--- config.mk ---
export PLATFORM = asap7
export DESIGN_NAME = mips_register_file_flat
export DESIGN_NICKNAME = d
export VERILOG_FILES = /design/src/rtl/mips_register_file_pkg.sv /design/src/rtl/mips_register_file_if.sv /design/src/rtl/mips_register_file_reg32_en.sv /design/src/rtl/mips_register_file.sv /design/src/flat_wrapper.sv
export SDC_FILE = /design/constraint.sdc
export NUM_CORES = 1
export LEC_CHECK = 0
export BUFFER_PORTS_ARGS = -buffer_cell BUFx2_ASAP7_75t_R
export CAP_MARGIN = 10
export CELL_PAD_IN_SITES_DETAIL_PLACEMENT = 1
export CELL_PAD_IN_SITES_GLOBAL_PLACEMENT = 1
export CORE_AREA = 1 1 16.7 32.4
export CORNER = WC
export DETAILED_ROUTE_END_ITERATION = 10
export DIE_AREA = 0 0 17.7 33.4
export PLACE_DENSITY = 0.83
export SLEW_MARGIN = 30
export SYNTH_ARGS = -nofsm -noshare
export SYNTH_HDL_FRONTEND = slang
export SYNTH_HIERARCHICAL = 1
export SYNTH_MINIMUM_KEEP_SIZE = 0
export SYNTH_SLANG_ARGS = --single-unit
export TNS_END_PERCENT = 1
--- constraint.sdc ---
# times in ps, capacitances in fF
create_clock -name clk -period 660 [get_ports clk]
set_input_delay 99 -clock clk [delete_from_list [all_inputs] [get_ports clk]]
set_output_delay 99 -clock clk [all_outputs]
set_load 5 [all_outputs]
--- src/rtl/mips_register_file_pkg.sv ---
// Shared constants for the mini MIPS datapath: register file geometry and the
// hardwired zero register index.
package mips_register_file_pkg;

    localparam int DATA_W   = 32;
    localparam int ADDR_W   = 3;
    localparam int NUM_REGS = 8;

    localparam logic [2:0] REG_ZERO = 3'd0;

endpackage : mips_register_file_pkg

--- src/rtl/mips_register_file_if.sv ---
// Register file access bus: one write port and two combinational read ports.
// The datapath side is the master; the register file is the slave.
interface mips_register_file_if
    import mips_register_file_pkg::*;
#(
    parameter int DATA_W = mips_register_file_pkg::DATA_W,
    parameter int ADDR_W = mips_register_file_pkg::ADDR_W
);

    logic              reg_write;
    logic [ADDR_W-1:0] write_reg;
    logic [DATA_W-1:0] write_data;
    logic [ADDR_W-1:0] read_reg1;
    logic [ADDR_W-1:0] read_reg2;
    logic [DATA_W-1:0] read_data1;
    logic [DATA_W-1:0] read_data2;

    modport master (
        output reg_write, write_reg, write_data, read_reg1, read_reg2,
        input  read_data1, read_data2
    );

    modport slave (
        input  reg_write, write_reg, write_data, read_reg1, read_reg2,
        output read_data1, read_data2
    );

endinterface : mips_register_file_if

--- src/rtl/mips_register_file_reg32_en.sv ---
// DATA_W-bit storage register with asynchronous active-high clear and a
// synchronous load enable.
module reg32_en
    import mips_register_file_pkg::*;
#(
    parameter int DATA_W = mips_register_file_pkg::DATA_W
) (
    input  logic              clk,
    input  logic              clr,
    input  logic              en,
    input  logic [DATA_W-1:0] d,
    output logic [DATA_W-1:0] q
);

    logic [DATA_W-1:0] q_r;

    // Storage: clear wins over everything, otherwise load when enabled.
    always_ff @(posedge clk or posedge clr) begin
        if (clr) begin
            q_r <= '0;
        end else if (en) begin
            q_r <= d;
        end else begin
            q_r <= q_r;
        end
    end

    assign q = q_r;

endmodule : reg32_en

--- src/rtl/mips_register_file.sv ---
// Eight-entry register file with hardwired-zero register 0 and a same-cycle
// write-to-read bypass on both read ports.
module mips_register_file
    import mips_register_file_pkg::*;
#(
    parameter int DATA_W   = mips_register_file_pkg::DATA_W,
    parameter int ADDR_W   = mips_register_file_pkg::ADDR_W,
    parameter int NUM_REGS = mips_register_file_pkg::NUM_REGS
) (
    input  logic                 clk,
    input  logic                 reset,
    mips_register_file_if.slave  bus
);

    logic [NUM_REGS-1:0] we_s;
    logic [DATA_W-1:0]   regs_s [NUM_REGS];
    logic [DATA_W-1:0]   rd1_s;
    logic [DATA_W-1:0]   rd2_s;

    // Priority: reset force, zero register, bypass, then stored value.
    function automatic logic [DATA_W-1:0] read_sel(
        input logic              rst_i,
        input logic [ADDR_W-1:0] idx,
        input logic              wen,
        input logic [ADDR_W-1:0] widx,
        input logic [DATA_W-1:0] wdata,
        input logic [DATA_W-1:0] stored
    );
        logic [DATA_W-1:0] v;
        v = '0;
        if (rst_i) begin
            v = '0;
        end else if (idx == ADDR_W'(REG_ZERO)) begin
            v = '0;
        end else if (wen && (widx == idx)) begin
            v = wdata;
        end else begin
            v = stored;
        end
        return v;
    endfunction

    // One-hot write decode gated by reg_write; bit 0 never enables anything.
    always_comb begin
        we_s = '0;
        if (bus.reg_write && !reset) begin
            we_s[bus.write_reg] = 1'b1;
        end else begin
            we_s = '0;
        end
        we_s[0] = 1'b0;
    end

    assign regs_s[0] = '0;

    for (genvar gi = 1; gi < NUM_REGS; gi++) begin : g_reg
        reg32_en #(.DATA_W(DATA_W)) u_reg (
            .clk (clk),
            .clr (reset),
            .en  (we_s[gi]),
            .d   (bus.write_data),
            .q   (regs_s[gi])
        );
    end

    // Read port 1: index mux, bypass mux, zero/reset force.
    always_comb begin
        rd1_s = '0;
        rd1_s = read_sel(reset, bus.read_reg1, bus.reg_write, bus.write_reg,
                         bus.write_data, regs_s[bus.read_reg1]);
    end

    // Read port 2: same structure as port 1, fully independent.
    always_comb begin
        rd2_s = '0;
        rd2_s = read_sel(reset, bus.read_reg2, bus.reg_write, bus.write_reg,
                         bus.write_data, regs_s[bus.read_reg2]);
    end

    assign bus.read_data1 = rd1_s;
    assign bus.read_data2 = rd2_s;

endmodule : mips_register_file

--- src/flat_wrapper.sv ---
// flat-port wrapper written by rule: the top's interface ports become plain ports
module mips_register_file_flat import mips_register_file_pkg::*;
#(
    parameter int DATA_W   = mips_register_file_pkg::DATA_W,
    parameter int ADDR_W   = mips_register_file_pkg::ADDR_W,
    parameter int NUM_REGS = mips_register_file_pkg::NUM_REGS
)
  (clk, reset, bus_reg_write, bus_write_reg, bus_write_data, bus_read_reg1, bus_read_reg2, bus_read_data1, bus_read_data2);
  mips_register_file_if #(.DATA_W(DATA_W), .ADDR_W(ADDR_W)) bus_i ();
  input  logic clk;
  input  logic reset;
  input wire logic [$bits(bus_i.reg_write)-1:0] bus_reg_write;
  input wire logic [$bits(bus_i.write_reg)-1:0] bus_write_reg;
  input wire logic [$bits(bus_i.write_data)-1:0] bus_write_data;
  input wire logic [$bits(bus_i.read_reg1)-1:0] bus_read_reg1;
  input wire logic [$bits(bus_i.read_reg2)-1:0] bus_read_reg2;
  output wire logic [$bits(bus_i.read_data1)-1:0] bus_read_data1;
  output wire logic [$bits(bus_i.read_data2)-1:0] bus_read_data2;
  assign bus_i.reg_write = bus_reg_write;
  assign bus_i.write_reg = bus_write_reg;
  assign bus_i.write_data = bus_write_data;
  assign bus_i.read_reg1 = bus_read_reg1;
  assign bus_i.read_reg2 = bus_read_reg2;
  assign bus_read_data1 = bus_i.read_data1;
  assign bus_read_data2 = bus_i.read_data2;
  mips_register_file #(.DATA_W(DATA_W), .ADDR_W(ADDR_W), .NUM_REGS(NUM_REGS)) u_core (.clk(clk), .reset(reset), .bus(bus_i));
endmodule
==> metrics.md, run 1 <==
| Metric | Value |
|---|---|
| Outcome | finished clean |
| Avg WL per Cell | 2.53 µm |
| Clk slew on worst S/H paths | approximately 26 ps |
| Hold_buf cts | 0 |
| M4 Routed Length | between 700 and 800 µm |
| Die Y | 33.4 µm |
| Std-Cell Rows | between 100 and 150 |
| Final setup vio count | 0 |
| Simple-gate share of the synthesized area | 0.174 |
| Clock share of power | 0.226 |
| Starting Density | 0.492 |
| Largest net degree at the start of global routing | 65 |
| Area share of the largest cell type after synthesis | 0.352 |
| CP Capture Type | output pin |
| Detailed Route WL | between 6 and 7 mm |
| Relative slew slack | 0.350 |
| Core ar. | approximately 500 µm² |
| Buf/Inv on CP | 3 |
| Worst hold path type | input port to register |
| Post-layout net count | around 2300 |
| Fraction of the mapped netlist area in adder cells | 0 |
| DP HPWL | around 4.2 mm |
| Worst Hold Slack | approximately 44 ps |
| Mean Syn Cell Area | 0.120 µm² |
| Postcts setup bufs | 0 |
| Max reg flops | 224 |
| Total gr overflow | 0 |
| Final clock skew | 0 ps |
| H-tree Lvls | 1 |
| Final Critical Period | ~600 ps |
| Share of post-route cells with drive strength above 1 | 0.274 |
| CP startpoint kind | input port |
| First-pass GRT wire length | roughly 9.2 mm |
| Most common cell in the netlist | INVx1 |
| Die width | 17.7 µm |
| Top cells by count, synth | INVx1, OA21x2, NAND2x1 |
| Post-synthesis register bit count | approximately 220 |
| Slowest-stage cell, CP | NOR2x1 |
| Largest family of logic cells by synthesized area | compound AO/OA/AOI/OAI gates |
| Full die area | roughly 590 µm² |
| Total chip power | approximately 1.1 mW |
| Ys Warns | 40 |
| Post-route ant nets | 0 |
| WP data arrival | 505 ps |
| Fin crit share | 0.915 |
| Clock buffer count from CTS | 14 |
| I/O Pins | 108 |
| M3 Routed Length | between 3 and 4 mm |
| Worst EP required | ~560 ps |
| PostCTS Resize Cnt | 0 |
| Critical path class | input port to output pin |
| Crit path cell chain | BUFx2, XNOR2x1, AND4x1, NOR2x1, BUFx3, AO32x1, BUFx2 |
| Compound-Gate Fraction of Synth Area | 0.277 |
| Power share of the combinational group | 0.391 |
| VDD IR-drop max | between 0.002 and 0.0025 V |
| Hold Path Sink | u_core/g_reg[3].u_reg/q[10] |
| Seq/Total Area, Yosys | 0.352 |
| Latest clock arrival within the worst-skew pair | 119 ps |
| Top_reg_cell synth | DFFASRHQNx1 |
| Via Count | between 15000 and 20000 |
| Slowest stage delay, CP | around 66 ps |
| Synth top area cells | DFFASRHQNx1, OA21x2, INVx1, NAND2x1, AO21x1 |
| Crit Path Max Fanout | 15 |
| Vias/cell | around 7.3 |
| Internal power | 0.715 mW |
| Clock Path Buffers | 3 |
| Mapped cell area | roughly 240 µm² |
| Worst reg2reg path endpoint | u_core/g_reg[6].u_reg/q[12] |
| Post-synth cell types | 30 |
| CTS tree | built |
| Final Hold Viols | 0 |
| Gp weighted congestion | roughly 0.57 |
| Launch point of the worst reg-to-reg path | u_core/g_reg[6].u_reg/q[12] |
| P_leak | roughly 2300 nW |
| PortBufs | between 100 and 150 |
| # diodes | 0 |
| Slew @ Worst Pin | approximately 210 ps |
| Most frequent CP cell | BUFx2 |
| Max-cap violation count | 0 |
| Area grow syn2layout | 5.16% |
| Xor/xnor share of the synthesized area | 0.00429 |
| First drt pass iteration count | 4 |
| 1st-iter DRT viols | 453 |
| Hold depth | 4 |
| Setup TNS | 0 ps |
| Max Slew Vio Count | 0 |
| Wl on M2 | about 2.2 mm |
| Fraction of registers with async set/reset | 1.00 |
| Highest clock rate | 1660 MHz |
| NetSw | between 0.3 and 0.4 mW |
| Register share of total power | 0.383 |
| Reg2reg path depth | 2 |
| Post-synthesis cell count | roughly 2000 |
| Hold Crit Start | bus_write_data[10] |
| Worst R2R Setup Slack | 466 ps |
| Vias in the first global route | between 15000 and 20000 |
| Pwr Density | around 4300 nW/µm² |
| Cell accounting for the most synthesized area | DFFASRHQNx1 |
| # clock sinks | 224 |
| Sw Share | 0.341 |
| Root buf cell | BUFx8 |
| CP top delay family | buffers and inverters |
| RSZ-0062 raised after global routing | no |
| Tot GR Track Use | 0.123 |
| Detailed-route DRC error count | 0 |
[cells by family after synthesis]
group / count (synthesis)
other: 7
buffers and inverters: 728
DFF: 224
xor gates and xnor gates: 6
and+or+nand+nor: 441
AOI/OAI and AO/OA: 608
[layout by cell type (no fill, tap or decap), drive strengths merged]
cell / count
AND2: 70
AND3: 7
AND4: 5
AO21: 126
AO221: 64
AO32: 64
AOI21: 1
AOI22: 62
BUF: 183
CKINVDC: 1
DFFASRHQN: 224
INV: 528
NAND2: 292
NOR2: 65
OA21: 287
OA211: 3
OAI21: 1
OR3: 2
TIEHI: 224
XNOR2: 6
[metrics by stage]
stage          area [µm²]  std cells  setup WS, ps  utilization
2_1_floorplan         251       2231           195            -
6_report              254       2447          56.1        0.517
4_1_cts               252       2439          60.9        0.514
5_1_grt               254       2447          47.7        0.517
3_3_place_gp          247       2415          68.6        0.503
3_5_place_dp          247       2415          65.7        0.503
[how the worst max path moves through the flow]
stage | cells after the start | end | start | slack, ps
final | 7 | bus_read_data2[13] | bus_read_reg2[1] | 56
after global routing | 7 | bus_read_data2[13] | bus_read_reg2[1] | 48
after CTS | 7 | bus_read_data2[13] | bus_read_reg2[1] | 61
after detailed placement | 7 | bus_read_data2[13] | bus_read_reg2[1] | 66
after global placement | 7 | bus_read_data2[13] | bus_read_reg2[1] | 69
after floorplan | 7 | bus_read_data1[10] | bus_read_reg1[2] | 195
[area by class of cell]
type                            count  area, µm²
Sequential cell                   224       84.9
Tie cell                          224       9.80
Fill cell                        3660        237
Multi-Input combinational cell   1055        110
Inverter                          527       23.2
Tap cell                          232       6.77
Timing Repair Buffer              161       13.8
Clock inverter                      2      0.394
Clock buffer                       22       5.32
[worst reg2reg max path: stages, from the launching register on]
cell         delay, ps
DFFASRHQNx1         89
INVx1               38
OA21x2              41
[per-layer routing]
layer  GRT usage  part of all wire
M5        0.0160             0.015
M3         0.268              0.51
M2         0.289              0.36
M7             0                 0
M4        0.0242              0.11
M6             0                 0
[power by group through the flow]
| stage | Clock, mW | Combinational [mW] | Sequential, mW |
|---|---|---|---|
| after floorplan | 0 | 0.375 | 0.420 |
| after global placement | 0 | 0.414 | 0.422 |
| after detailed placement | 0 | 0.419 | 0.423 |
| after CTS | 0.247 | 0.421 | 0.417 |
| after global routing | 0.255 | 0.445 | 0.420 |
| final | 0.246 | 0.426 | 0.417 |
No activity file was read; power rests on OpenSTA's default activity.
==> run 2: changes to the inputs <==
--- a/config.mk
+++ b/config.mk
@@ -9,11 +9,12 @@
 export CAP_MARGIN = 10
 export CELL_PAD_IN_SITES_DETAIL_PLACEMENT = 1
 export CELL_PAD_IN_SITES_GLOBAL_PLACEMENT = 1
-export CORE_AREA = 1 1 16.7 32.4
+export CORE_AREA = 1 1 18.5 36.1
 export CORNER = WC
+export CTS_CLUSTER_SIZE = 30
 export DETAILED_ROUTE_END_ITERATION = 10
-export DIE_AREA = 0 0 17.7 33.4
-export PLACE_DENSITY = 0.83
+export DIE_AREA = 0 0 19.5 37.1
+export PLACE_DENSITY = 0.7
 export SLEW_MARGIN = 30
 export SYNTH_ARGS = -nofsm -noshare
 export SYNTH_HDL_FRONTEND = slang
==> constraint.sdc (replaced) <==
# times in ps, capacitances in fF
create_clock -name clk -period 660 [get_ports clk]
set_input_delay 66 -clock clk [delete_from_list [all_inputs] [get_ports clk]]
set_output_delay 66 -clock clk [all_outputs]
set_load 5 [all_outputs]
==> metrics.md, run 2 (synthesis gave the netlist of run 1 again) <==
| Metric | Value |
|---|---|
| Die width | 19.5 µm (+10%) |
| Launch point of the worst reg-to-reg path | u_core/g_reg[2].u_reg/q[9] |
| Avg WL per Cell | 2.87 µm (+13%) |
| Post-route ant nets | 0 (unchanged) |
| Final instance area | 256 µm² (+0.69%) |
| Power share of the combinational group | 0.402 (+0.011) |
| Relative slew slack | 0.313 (-0.0377) |
| Clock Path Buffers | 3 (unchanged) |
| CP Capture Type | output pin |
| # diodes | 0 (unchanged) |
| CP startpoint kind | input port |
| Hold depth | 4 (unchanged) |
| Post-layout net count | 2255 (+0.18%) |
| Max reg flops | 224 (unchanged) |
| Root buf cell | BUFx8 |
| Core ar. | 608 µm² (+24%) |
| Max-cap violation count | 0 (unchanged) |
| Area grow syn2layout | 5.88% |
| Internal power | 0.707 mW (-1.1%) |
| Clk slew on worst S/H paths | 26 ps (about the same) |
| Fin crit share | 0.868 (-0.0466) |
| Final setup vio count | 0 (unchanged) |
| Via Count | 18000 (+0.17%) |
| Worst R2R Setup Slack | 469 ps (+3 ps) |
| Final Util | 0.421 (-0.0968) |
| WP data arrival | 507 ps (+2 ps) |
| PortBufs | 107 (unchanged) |
| Vias/cell | 7.27 (-1.0%) |
| Starting Density | 0.397 (-0.0948) |
| Most frequent cells in the layout | INVx1, OA21x2, NAND2x1 |
| Clock share of power | 0.219 (-0.007) |
| Share of post-route cells with drive strength above 1 | 0.276 (+0.00131) |
| Crit Path Max Fanout | 58 (+43) |
| Detailed-route DRC error count | 0 (unchanged) |
| CTS tree | built |
| Cell area after placement | 248 µm² (+0.74%) |
| Final Hold Viols | 0 (unchanged) |
| Setup TNS | 0 ps (unchanged) |
| RSZ-0062 raised after global routing | no |
| First drt pass iteration count | 5 (+1) |
| Pwr Density | 4290 nW/µm² (+0.11%) |
| 1st-iter DRT viols | 533 (+18%) |
| Worst slack at placement | 95.6 ps (+29.9 ps) |
| Detailed Route WL | 7.11 mm (+15%) |
| Full die area | 723 µm² (+22%) |
| H-tree Lvls | 1 (unchanged) |
| # clock sinks | 224 (unchanged) |
| Latest clock arrival within the worst-skew pair | 119 ps (about the same) |
| Total gr overflow | 0 (unchanged) |
| Slew @ Worst Pin | 220 ps (+12.1 ps) |
| Tot GR Track Use | 0.115 (-0.00819) |
| Max Slew Vio Count | 0 (unchanged) |
| Highest clock rate | 1740 MHz (+5.4%) |
| Sw Share | 0.354 (+0.0126) |
| Register share of total power | 0.380 (-0.003) |
| P_leak | 2340 nW (+3.3%) |
| First-pass GRT wire length | 10.2 mm (+10%) |
| Clock buffer count from CTS | 14 (unchanged) |
| Worst EP required | 594 ps (+33 ps) |
| NetSw | 0.388 mW (+4.5%) |
| Final Critical Period | 573 ps (-30.8 ps) |
| Worst setup margin | 86.9 ps (+30.8 ps) |
| Postcts setup bufs | 0 (unchanged) |
| Worst hold path type | input port to register |
| Vias in the first global route | 16600 (+3.1%) |
| Fin cells | 2477 (+1.2%) |
| Leading cell type in the layout, fill and taps excluded | INVx1 |
| Critical path class | input port to output pin |
| DP HPWL | 5.20 mm (+24%) |
| Final clock skew | 0 ps (unchanged) |
| Largest net degree at the start of global routing | 65 (unchanged) |
| Worst setup startpoint | bus_read_reg2[0] |
| VDD IR-drop max | 0.00186 V (-26%) |
| Gp weighted congestion | 0.596 (+4.7%) |
| Post-Place Cells | 2446 (+1.3%) |
| I/O Pins | 108 (unchanged) |
| Std-Cell Rows | 129 (+11%) |
| Worst reg2reg path endpoint | u_core/g_reg[2].u_reg/q[9] |
| Die Y | 37.1 µm (+11%) |
| Reg2reg path depth | 2 (unchanged) |
| Worst setup endpoint | bus_read_data2[14] |
| Outcome | finished clean |
==> run 2: cell types whose count changed in the layout (fill, tap and decap cells not counted) <==
| cell | previous run | this run |
|---|---|---|
| BUFx2 | 131 | 125 |
| BUFx16f | 13 | 16 |
| BUFx6f | 16 | 13 |
| CKINVDCx5p33 | 1 | 0 |
| BUFx8 | 6 | 5 |
| INVx6 | 0 | 1 |
| BUFx10 | 1 | 4 |
| INVx4 | 0 | 1 |
| INVx5 | 0 | 1 |
| INVx3 | 2 | 3 |
| BUFx3 | 8 | 12 |
| INVx2 | 8 | 9 |
==> run 2: cell type report <==
type	count	area, µm²
clock buffers	18	4.80
clock inverters	6	0.525
fillers	4055	352
inverters	527	23.2
multi-input cells	1055	110
flip-flops and latches	224	84.9
well taps	258	7.52
tie cells	224	9.80
repair buffers	165	15.2
==> run 2: per-layer routing <==
metal	GRT usage	wire length (µm)
M7	0	0
M6	0	0
M5	0.0284	254
M4	0.0228	647
M3	0.277	3970
M2	0.222	2240
==> run 2: critical path, cell delays in order <==
cell and delay [ps]:
BUFx6f 56, XNOR2x2 78, AND4x1 36, NOR2x1 19, BUFx2 103, AO32x1 81
BUFx2 52
==> run 2: worst min path at each step <==
| stage | slack [ps] | endpoint | startpoint |
|---|---|---|---|
| after CTS | 12 | u_core/g_reg[4].u_reg/q[16] | bus_write_data[16] |
| after detailed placement | 106 | u_core/g_reg[4].u_reg/q[16] | u_core/g_reg[4].u_reg/q[16] |
| after global placement | 105 | u_core/g_reg[4].u_reg/q[12] | u_core/g_reg[4].u_reg/q[12] |
| after global routing | 11 | u_core/g_reg[7].u_reg/q[16] | bus_write_data[16] |
| final | 16 | u_core/g_reg[7].u_reg/q[21] | bus_write_data[21] |
| after floorplan | 88 | u_core/g_reg[1].u_reg/q[10] | bus_write_data[10] |
==> run 2: power by group through the flow <==
stage	clock, mW	sequential, mW	combinational, mW
after floorplan	0	0.420	0.375
after global placement	0	0.423	0.429
after detailed placement	0	0.423	0.435
after CTS	0.243	0.417	0.438
after global routing	0.250	0.420	0.459
final	0.240	0.417	0.441
==> run 2: what timing repair did <==
| action | in CTS | in global routing |
|---|---|---|
| hold buffers | 1 | 0 |
| resized for setup | 0 | 0 |
| endpoints found under the hold margin | 18 | 0 |
==> run 2: metrics by stage <==
step           hold WS [ps]  power (mW)
5_1_grt                11.0        1.13
3_3_place_gp            105       0.851
3_5_place_dp            106       0.858
4_1_cts                11.6        1.10
6_report               16.5        1.10
2_1_floorplan          87.9       0.795
